===== config.mk =====
export PLATFORM = ihp-sg13g2
export DESIGN_NAME = vga_timing_out_flat
export DESIGN_NICKNAME = d
export VERILOG_FILES = /design/src/rtl/vga_timing_out_if.sv /design/src/rtl/vga_timing_out.sv /design/src/flat_wrapper.sv
export SDC_FILE = /design/constraint.sdc
export NUM_CORES = 1
export LEC_CHECK = 0
export ABC_AREA = 1
export BUFFER_PORTS_ARGS = -buffer_cell sg13g2_buf_2
export CAP_MARGIN = 25
export CORE_MARGIN = 25
export CORE_UTILIZATION = 50
export DETAILED_ROUTE_END_ITERATION = 16
export GPL_TIMING_DRIVEN = 0
export PLACE_DENSITY = 0.76
export REMOVE_ABC_BUFFERS = 1
export SETUP_SLACK_MARGIN = 0.3
export SLEW_MARGIN = 20
export SYNTH_ARGS = -nofsm -noshare
export SYNTH_HDL_FRONTEND = slang
export SYNTH_SLANG_ARGS = --single-unit

===== constraint.sdc =====
create_clock -name clk -period 1.6 [get_ports clk]
set_clock_uncertainty 0.2 [all_clocks]
set_input_delay 0.16 -clock clk [delete_from_list [all_inputs] [get_ports clk]]
set_output_delay 0.16 -clock clk [all_outputs]
set_load 0.05 [all_outputs]

===== src/rtl/vga_timing_out_if.sv =====
// Signal bundle between the VGA timing generator and its renderer/monitor.
// master = timing generator side, slave = renderer / display side.
interface vga_timing_out_if;
  logic [10:0] x;
  logic [10:0] y;
  logic [7:0]  rgb_in;
  logic [2:0]  vga_r;
  logic [2:0]  vga_g;
  logic [1:0]  vga_b;
  logic        hsync;
  logic        vsync;
  logic        frame_start;

  modport master (
    output x, y, vga_r, vga_g, vga_b, hsync, vsync, frame_start,
    input  rgb_in
  );

  modport slave (
    input  x, y, vga_r, vga_g, vga_b, hsync, vsync, frame_start,
    output rgb_in
  );
endinterface


===== src/rtl/vga_timing_out.sv =====
// 640x480 @ 60 Hz VGA timing generator with 2-clk aligned sync/colour outputs.
// Optional macro VGA_PIXDIV_EN: divide a 100 MHz clk down to a 25 MHz pixel tick.
module vga_timing_out (
  input  logic              clk,
  input  logic              reset,
  vga_timing_out_if.master  vga
);

  localparam logic [10:0] H_ACTIVE_END = 11'd640;
  localparam logic [10:0] H_SYNC_START = 11'd656;
  localparam logic [10:0] H_BACK_START = 11'd752;
  localparam logic [10:0] H_LAST       = 11'd799;
  localparam logic [10:0] V_ACTIVE_END = 11'd480;
  localparam logic [10:0] V_SYNC_START = 11'd490;
  localparam logic [10:0] V_BACK_START = 11'd492;
  localparam logic [10:0] V_LAST       = 11'd524;

  typedef enum logic [1:0] {
    PH_ACTIVE,
    PH_FRONT,
    PH_SYNC,
    PH_BACK
  } phase_t;

  logic [10:0] r_x;
  logic [10:0] r_y;
  logic        r_started;
  logic        r_frameStart;
  logic        w_tick;

  phase_t      w_hPhase;
  phase_t      w_vPhase;
  logic        w_hsRaw;
  logic        w_vsRaw;
  logic        w_activeRaw;

  logic        r_hs1;
  logic        r_vs1;
  logic        r_act1;
  logic        r_hs2;
  logic        r_vs2;
  logic [7:0]  r_colour;

`ifdef VGA_PIXDIV_EN
  // The divider is frozen on the release clk so that (0,0) also lasts a full 4 clk.
  logic [1:0] r_div;

  always_ff @(posedge clk) begin
    if (reset) begin
      r_div <= 2'd0;
    end else if (r_started) begin
      r_div <= r_div + 2'd1;
    end
  end

  assign w_tick = r_started && (r_div == 2'd3);
`else
  assign w_tick = r_started;
`endif

  // The first clk after reset holds (0,0) and announces the frame before counting.
  always_ff @(posedge clk) begin
    if (reset) begin
      r_x          <= 11'd0;
      r_y          <= 11'd0;
      r_started    <= 1'b0;
      r_frameStart <= 1'b0;
    end else begin
      r_frameStart <= 1'b0;
      if (!r_started) begin
        r_started    <= 1'b1;
        r_frameStart <= 1'b1;
      end else if (w_tick) begin
        if (r_x == H_LAST) begin
          r_x <= 11'd0;
          if (r_y == V_LAST) begin
            r_y          <= 11'd0;
            r_frameStart <= 1'b1;
          end else begin
            r_y <= r_y + 11'd1;
          end
        end else begin
          r_x <= r_x + 11'd1;
        end
      end
    end
  end

  always_comb begin
    w_hPhase = PH_BACK;
    if (r_x < H_ACTIVE_END)      w_hPhase = PH_ACTIVE;
    else if (r_x < H_SYNC_START) w_hPhase = PH_FRONT;
    else if (r_x < H_BACK_START) w_hPhase = PH_SYNC;

    w_vPhase = PH_BACK;
    if (r_y < V_ACTIVE_END)      w_vPhase = PH_ACTIVE;
    else if (r_y < V_SYNC_START) w_vPhase = PH_FRONT;
    else if (r_y < V_BACK_START) w_vPhase = PH_SYNC;
  end

  assign w_hsRaw     = (w_hPhase != PH_SYNC);
  assign w_vsRaw     = (w_vPhase != PH_SYNC);
  assign w_activeRaw = (w_hPhase == PH_ACTIVE) && (w_vPhase == PH_ACTIVE);

  // Stage 1 meets rgb_in as it arrives; the colour register is stage 2 of active.
  always_ff @(posedge clk) begin
    if (reset) begin
      r_hs1    <= 1'b1;
      r_vs1    <= 1'b1;
      r_act1   <= 1'b0;
      r_hs2    <= 1'b1;
      r_vs2    <= 1'b1;
      r_colour <= 8'd0;
    end else begin
      r_hs1    <= w_hsRaw;
      r_vs1    <= w_vsRaw;
      r_act1   <= w_activeRaw;
      r_hs2    <= r_hs1;
      r_vs2    <= r_vs1;
      r_colour <= r_act1 ? vga.rgb_in : 8'd0;
    end
  end

  assign vga.x           = r_x;
  assign vga.y           = r_y;
  assign vga.frame_start = r_frameStart;
  assign vga.hsync       = r_hs2;
  assign vga.vsync       = r_vs2;
  assign vga.vga_r       = r_colour[2:0];
  assign vga.vga_g       = r_colour[5:3];
  assign vga.vga_b       = r_colour[7:6];

endmodule


===== src/flat_wrapper.sv =====
// flat-port wrapper written by rule: the top's interface ports become plain ports
module vga_timing_out_flat 
  (clk, reset, vga_x, vga_y, vga_vga_r, vga_vga_g, vga_vga_b, vga_hsync, vga_vsync, vga_frame_start, vga_rgb_in);
  vga_timing_out_if vga_i ();
  input  logic clk;
  input  logic reset;
  output wire logic [$bits(vga_i.x)-1:0] vga_x;
  output wire logic [$bits(vga_i.y)-1:0] vga_y;
  output wire logic [$bits(vga_i.vga_r)-1:0] vga_vga_r;
  output wire logic [$bits(vga_i.vga_g)-1:0] vga_vga_g;
  output wire logic [$bits(vga_i.vga_b)-1:0] vga_vga_b;
  output wire logic [$bits(vga_i.hsync)-1:0] vga_hsync;
  output wire logic [$bits(vga_i.vsync)-1:0] vga_vsync;
  output wire logic [$bits(vga_i.frame_start)-1:0] vga_frame_start;
  input wire logic [$bits(vga_i.rgb_in)-1:0] vga_rgb_in;
  assign vga_x = vga_i.x;
  assign vga_y = vga_i.y;
  assign vga_vga_r = vga_i.vga_r;
  assign vga_vga_g = vga_i.vga_g;
  assign vga_vga_b = vga_i.vga_b;
  assign vga_hsync = vga_i.hsync;
  assign vga_vsync = vga_i.vsync;
  assign vga_frame_start = vga_i.frame_start;
  assign vga_i.rgb_in = vga_rgb_in;
  vga_timing_out u_core (.clk(clk), .reset(reset), .vga(vga_i));
endmodule

===== ihp-sg13g2_excerpts/config.mk =====
# Some lines of ihp-sg13g2/config.mk
# A value set with ?= is a default, which the design's own settings replace.
export DONT_USE_CELLS += \
sg13g2_lgcp_1 \
sg13g2_sighold \
sg13g2_slgcp_1 \
sg13g2_dfrbp_2
export IO_PLACER_V ?= Metal2
export IO_PLACER_H ?= Metal3
export MIN_ROUTING_LAYER    ?= Metal2
export MAX_ROUTING_LAYER    ?= Metal5

===== ihp-sg13g2_excerpts/tech.lef =====
# Some lines of ihp-sg13g2/lef/sg13g2_tech.lef
LAYER Metal2
  TYPE ROUTING ;
  DIRECTION VERTICAL ;
  PITCH 0.48 ;
  WIDTH 0.20 ;
END Metal2
LAYER Metal3
  TYPE ROUTING ;
  DIRECTION HORIZONTAL ;
  PITCH 0.42 ;
  WIDTH 0.20 ;
END Metal3
LAYER Metal4
  TYPE ROUTING ;
  DIRECTION VERTICAL ;
  PITCH 0.48 ;
  WIDTH 0.20 ;
END Metal4
LAYER Metal5
  TYPE ROUTING ;
  DIRECTION HORIZONTAL ;
  PITCH 0.42 ;
  WIDTH 0.20 ;
END Metal5
# Some lines of ihp-sg13g2/lef/sg13g2_stdcell.lef
SITE CoreSite
  CLASS CORE ;
  SIZE 0.48 BY 3.78 ;
END CoreSite

===== ihp-sg13g2_excerpts/setRC.tcl =====
# Some lines of ihp-sg13g2/setRC.tcl
# Resistance in kohm and capacitance in pF, per um of wire. Final timing uses extracted values instead.
set_layer_rc -layer Metal2 -resistance 2.53519E-03 -capacitance 1.69121E-04
set_layer_rc -layer Metal3 -resistance 1.54329E-03 -capacitance 1.82832E-04
set_layer_rc -layer Metal4 -resistance 6.31424E-04 -capacitance 1.66454E-04
set_layer_rc -layer Metal5 -resistance 6.84051E-04 -capacitance 8.57431E-05
set_wire_rc -signal -resistance 2.07259E-03 -capacitance 1.73072E-04
set_wire_rc -clock -resistance 2.48603E-03 -capacitance 1.44812E-04

===== ihp-sg13g2_excerpts/cells.lib =====
/* Parts of the Liberty data used for synthesis and timing (excerpt, values as in the source).
   Cells: for some kinds of gate, the type with the most instances after synthesis. Some cells of
   the worst setup path after synthesis are included. Delay tables are given for some arcs of that
   path. The other tables are samples, cut to their first index points. Other cells, attributes and
   tables are omitted. */
/* ihp-sg13g2/lib/sg13g2_stdcell_typ_1p20V_25C.lib */
library (sg13g2_stdcell_typ_1p20V_25C) {
  delay_model : table_lookup;
  capacitive_load_unit (1,pf);
  leakage_power_unit : "1pW";
  time_unit : "1ns";
  voltage_unit : "1V";
  input_threshold_pct_fall : 50;
  input_threshold_pct_rise : 50;
  nom_temperature : 25;
  nom_voltage : 1.2;
  output_threshold_pct_fall : 50;
  output_threshold_pct_rise : 50;
  slew_lower_threshold_pct_fall : 20;
  slew_lower_threshold_pct_rise : 20;
  slew_upper_threshold_pct_fall : 80;
  slew_upper_threshold_pct_rise : 80;
  operating_conditions (sg13g2_stdcell_typ_1p20V_25C) {
    process : 1;
    temperature : 25;
    voltage : 1.2;
  }
  lu_table_template (TIMING_DELAY_7x7ds1) {
    variable_1 : input_net_transition;
    variable_2 : total_output_net_capacitance;
  }
  power_lut_template (passive_POWER_7x1ds1) {
    variable_1 : input_transition_time;
  }
  cell (sg13g2_dfrbpq_1) {
    area : 48.9888;
    cell_leakage_power : 510.516;
    pin (Q) {
      direction : "output";
      function : "IQ";
      timing () {
        related_pin : "CLK";
        timing_sense : non_unate;
        timing_type : rising_edge;
        cell_rise (TIMING_DELAY_7x7ds1) {
          index_1 ("0.0186, 0.0966, 0.174, 0.3294, 0.6408, 1.263, 2.5074");
          index_2 ("0.001, 0.0234, 0.039, 0.0648, 0.108, 0.18, 0.3");
          values ( \
            "0.156312, 0.221556, 0.264872, 0.336742, 0.456284, 0.655461, 0.98727", \
            "0.193883, 0.259702, 0.303134, 0.374646, 0.494267, 0.693571, 1.02603", \
            "0.219552, 0.28525, 0.328671, 0.400172, 0.519756, 0.718981, 1.05283", \
            "0.258003, 0.323679, 0.367198, 0.438686, 0.558207, 0.75734, 1.0894", \
            "0.313349, 0.378983, 0.422406, 0.494019, 0.613563, 0.812697, 1.14462", \
            "0.389671, 0.455303, 0.498808, 0.570266, 0.689911, 0.889149, 1.22102", \
            "0.492522, 0.55849, 0.601935, 0.673454, 0.793027, 0.992345, 1.32417" \
          );
        }
      }
    }
    pin (CLK) {
      direction : "input";
      capacitance : 0.00276968;
      internal_power () {
        rise_power (passive_POWER_7x1ds1) {
          index_1 ("0.0186, 0.0966, 0.174");
          values ( \
            "0.0110468, 0.0106605, 0.0106869" \
          );
        }
      }
    }
    pin (D) {
      direction : "input";
      capacitance : 0.00141962;
    }
    pin (RESET_B) {
      direction : "input";
      capacitance : 0.00508666;
    }
    ff (IQ,IQN) {
      clear : "RESET_B'";
      clocked_on : "CLK";
      next_state : "D";
    }
  }
  cell (sg13g2_nand2_1) {
    area : 7.2576;
    cell_leakage_power : 81.2456;
    pin (Y) {
      direction : "output";
      function : "!(A*B)";
    }
    pin (A) {
      direction : "input";
      capacitance : 0.00288593;
    }
    pin (B) {
      direction : "input";
      capacitance : 0.00297812;
    }
  }
  cell (sg13g2_nand2_2) {
    area : 10.8864;
    pin (Y) {
      direction : "output";
      function : "!(A*B)";
      timing () {
        related_pin : "A";
        timing_sense : negative_unate;
        timing_type : combinational;
        cell_fall (TIMING_DELAY_7x7ds1) {
          index_1 ("0.0186, 0.0966, 0.174, 0.3294, 0.6408, 1.263, 2.5074");
          index_2 ("0.001, 0.0468, 0.078, 0.1296, 0.216, 0.36, 0.6");
          values ( \
            "0.027759, 0.128487, 0.194985, 0.3049, 0.488909, 0.795165, 1.30555", \
            "0.0486642, 0.169885, 0.237191, 0.347275, 0.531201, 0.837848, 1.34838", \
            "0.0604594, 0.205843, 0.277278, 0.388975, 0.572965, 0.879277, 1.39052", \
            "0.0763355, 0.262417, 0.345925, 0.467489, 0.655471, 0.962134, 1.4726", \
            "0.099341, 0.346731, 0.452737, 0.598365, 0.809961, 1.12933, 1.64114", \
            "0.131764, 0.467953, 0.607116, 0.796369, 1.05556, 1.42464, 1.97195", \
            "0.178595, 0.631576, 0.82412, 1.07624, 1.41814, 1.88283, 2.53313" \
          );
        }
      }
    }
    pin (A) {
      direction : "input";
      capacitance : 0.00559162;
    }
    pin (B) {
      direction : "input";
      capacitance : 0.00571313;
    }
  }
  cell (sg13g2_nor2_1) {
    area : 7.2576;
    cell_leakage_power : 82.9235;
    pin (Y) {
      direction : "output";
      function : "!(A+B)";
    }
    pin (A) {
      direction : "input";
      capacitance : 0.00304068;
    }
    pin (B) {
      direction : "input";
      capacitance : 0.00291906;
    }
  }
  cell (sg13g2_nor2b_2) {
    area : 12.7008;
    pin (Y) {
      direction : "output";
      function : "!(A+!B_N)";
      timing () {
        related_pin : "A";
        timing_sense : negative_unate;
        timing_type : combinational;
        cell_rise (TIMING_DELAY_7x7ds1) {
          index_1 ("0.0186, 0.0966, 0.174, 0.3294, 0.6408, 1.263, 2.5074");
          index_2 ("0.001, 0.0468, 0.078, 0.1296, 0.216, 0.36, 0.6");
          values ( \
            "0.0307219, 0.166918, 0.257092, 0.405377, 0.653767, 1.06762, 1.75655", \
            "0.0513053, 0.202243, 0.292557, 0.441398, 0.690123, 1.10406, 1.79484", \
            "0.0617032, 0.235822, 0.327424, 0.476224, 0.724669, 1.13937, 1.82792", \
            "0.0761514, 0.293664, 0.394833, 0.548381, 0.797729, 1.21153, 1.90119", \
            "0.0947806, 0.380969, 0.505954, 0.681406, 0.944173, 1.36145, 2.05083", \
            "0.118572, 0.500238, 0.662401, 0.883606, 1.19224, 1.64553, 2.34493", \
            "0.148311, 0.654464, 0.874507, 1.16672, 1.56439, 2.11179, 2.89584" \
          );
        }
      }
    }
    pin (A) {
      direction : "input";
      capacitance : 0.00567165;
    }
    pin (B_N) {
      direction : "input";
      capacitance : 0.00268047;
    }
  }
}

Use of the excerpt's cells after synthesis
cells by type
  cell type                      number  total area (sq um)
  nand2_1                        39      283.0
  dfrbpq_1                       37      1812.6
  nor2_1                         27      196.0
  nand2_2                        4       43.5
  nor2b_2                        1       12.7
  types not in the excerpt (17)  98      831.0
  total                          206     3178.8

Slew, load and delay along the worst setup path after synthesis
OpenSTA, ideal clock, no wires.

start of the path
  kind = reg2reg
  clock arrival at the launching flip-flop = 0.0000 ns

arc by arc
  cell type  pins      edges         input transition (ns)  load (pF)  cell delay (ns)  output arrival (ns)
  dfrbpq_1   CLK to Q  rise to rise  0.0000                 0.0649     0.3280           0.3280
  nand2_2    A to Y    rise to fall  0.2694                 0.0077     0.0952           0.4231
  nor2b_2    A to Y    fall to rise  0.0734                 0.0118     0.0799           0.5030
  nand3_1    A to Y    rise to fall  0.0750                 0.0083     0.1095           0.6124
  nor2_2     B to Y    fall to rise  0.1220                 0.0298     0.1622           0.7746
  nand2_1    B to Y    rise to fall  0.1494                 0.0057     0.0940           0.8686
  nand2_1    A to Y    fall to rise  0.0629                 0.0023     0.0391           0.9077
  nor2b_1    B_N to Y  rise to rise  0.0320                 0.0014     0.0800           0.9877

at the end point
  arrival = 0.9877 ns
  required time = 1.2792 ns
  path slack = 0.2915 ns

==> impl_metrics.yaml <==
global_routing:
  grt-ovfl-total: 0
  track_usage_pct: 5.26
  grt_max_degree: 9
  antenna_found_initial: 0
  grt_pass1_wl_um: 10000
  grt_pass1_vias: 1622
synth:
  synth.cell_area_um2: 3180
  ys_seq_area_share_pct: 57.0
  yosys_warnings: 1
  synthCells: 206
  synth.distinct_cells: 22
  ys_seq_elements: 37
  synth_area_per_cell_um2: 15.4
detailed_routing:
  drtPass1Iterations: 4
  wl_per_cell_um: 20.1
  route.vias.total: 1593
  wl_um: 6440
  drc: 0
  via_per_inst: 4.96
  first_iter_violations: 107
  antenna_left: 0
cts:
  clk_pin_slew_ps: 40
  htree_levels: 3
  root_buffer: "buf_4"
  cts.path.max_buffers: 2
  insertion_delay_ps: 230
  cts_tree: "done"
  clkSinkCount: 37
  cts_made_buffers: 9
flow_run:
  cap_violations: 0
timing:
  worst_slew_pin_slew_ps: 209
  timing.final.crit_share_pct: 76.0
  report.final.slew_viol_count: 0
  drv_fanout: 0
  final-hold-violation-count: 0
  grt_setup_unrepaired: "yes"
  setup_viol: 0
  min_period_ps: 1220
  fmax_mhz: 822
  slew-limit-headroom_pct: 91.7
  fin_tns_setup_ps: 0
die:
  dieArea_um2: 16800
  initial_core_util_pct: 53.1
  die-width_um: 130
  fp.coreArea_um2: 5990
  num_rows: 20
  taps: 0
  die_y_um: 130
  ioPinCount: 43
place:
  globalplace.congestion: 0.490
  postPlaceCellArea_um2: 3840
  hpwl_um: 4730
  port_buffers: 42
worst_hold_path:
  hp-class: "reg2reg"
setup_path:
  worstPathArrival_ps: 1130
  worstSetupPathType: "reg2reg"
  end_kind: "register"
  path_max_fanout: 6
  worst_ep_required_time_ps: 1520
  cp-start-kind: "register"
layout:
  multi_input_area_um2: 1260
  layout_common_cells: "buf_2 (43), tiehi (37), nand2_1 (33), dfrbpq_1 (28), nor2_1 (26)"
  n_antenna_cell: 0
  nets: 330
  n_fill_cell: 314
  layout_commonest_cell: "buf_2"
  syn_to_final_growth_pct: 35.9
  seq_area_um2: 1830
  final_area_um2: 4320
  drive_gt1_share_pct: 26.2
run_status:
  outcome: "finished, final reports clean"
power_and_ir_drop:
  ir_worst_vdd_mv: 4.36
  leakagePower_uw: 0.123
  finalPower_uw: 1780
  p_per_area_nw_per_um2: 411
## Yosys cell counts
| library cell | instances | area share (%) |
|---|---|---|
| inv_1 | 20 | 3.4 |
| nor4_1 | 1 | 0.34 |
| dfrbpq_1 | 37 | 57 |
| nand2b_1 | 2 | 0.57 |
| o21ai_1 | 3 | 0.86 |
| nand2_2 | 4 | 1.4 |
| nor2_2 | 2 | 0.68 |
| nor2b_2 | 1 | 0.40 |
| nand3_1 | 12 | 3.4 |
| a22oi_1 | 1 | 0.34 |
| inv_2 | 3 | 0.68 |
| a21oi_1 | 9 | 2.6 |
| nand2_1 | 39 | 8.9 |
| or2_1 | 1 | 0.29 |
| tiehi | 1 | 0.23 |
| nand4_1 | 2 | 0.68 |
| nand3b_1 | 1 | 0.40 |
| xnor2_1 | 2 | 0.91 |
| nor2b_1 | 15 | 4.3 |
| nor3_1 | 21 | 6.0 |
| buf_1 | 2 | 0.46 |
| nor2_1 | 27 | 6.2 |
## logic make-up (layout without fill, tap and decap cells)
kind of cell	Yosys count	after routing	synth area share, %
buf+inv	25	104	4.57
xor+xnor	2	2	0.913
simple gates	128	128	33.5
compound gates	13	13	3.77
other cells	1	37	0.228
flops	37	37	57.0
## routing by layer
layer / vias up / GRT usage (%) / wire length (um)
Metal5: - / 0 / 0
Metal2: 686 / 13.7 / 3520
Metal1: 881 / - / -
Metal3: 26 / 7.99 / 2770
Metal4: 0 / 0 / 155
## critical path, stage by stage, from the launching register on
cell and delay (ps):
dfrbpq_1 200, inv_2 50, nand2_1 80, inv_1 70, nand2_2 90, nor2_2 90
buf_8 100, buf_2 80, nand3_1 70, nand2_1 50, nor2_1 30
## timing repair
action / 4_1_cts / 5_1_grt
setup buffers: 3 / 10
gates resized for setup: 7 / 17
hold buffers: 9 / 0
endpoints found under the setup margin: 8 / 10
hold endpoints to repair: 9 / 0
pin swaps: 1 / 3
## report_power, final
group	switching, uW	internal, uW
clock network	215	212
logic	56.0	37.0
registers	5.38	1250
## sequential cells by signal, summed over array words and instances, names as in the netlist
name,flops
u_core.r_act1,1
u_core.r_colour,8
u_core.r_hs1,1
u_core.r_started,1
u_core.r_vs1,1
u_core.vga.frame_start,1
u_core.vga.hsync,1
u_core.vga.vsync,1
u_core.vga.x,11
u_core.vga.y,11
## cell type report
class                      instances  area share [%]
sequential                        37            42.3
multi-input combinational        143            29.2
timing repair buffer              69            15.8
tie                               37            6.22
clock buffer                       9            3.02
inverter                          23            3.02
clock inverter                     3           0.378
## worst paths after layout
path / slack [ps] / endpoint / start / cells after the start
max reg2reg: 380 / u_core.vga.y[2] / u_core.vga.x[10] / 10
max: 380 / u_core.vga.y[2] / u_core.vga.x[10] / 10
min reg2reg: 80 / u_core.vga.vsync / u_core.r_vs1 / 1
min: 80 / u_core.vga.vsync / u_core.r_vs1 / 1
## through the flow
stage | worst slack [ps] | util, % | std cells | hold slack [ps]
after floorplan | 291 | - | 240 | 12.7
after global placement | 219 | 63.6 | 282 | 56.9
after detailed placement | 169 | 64.2 | 287 | 64.2
after CTS | 299 | 70.0 | 311 | 73.9
after global routing | 278 | 72.2 | 321 | 88.0
final | 383 | 72.2 | 321 | 78.0
No activity file was read; power rests on OpenSTA's default activity.
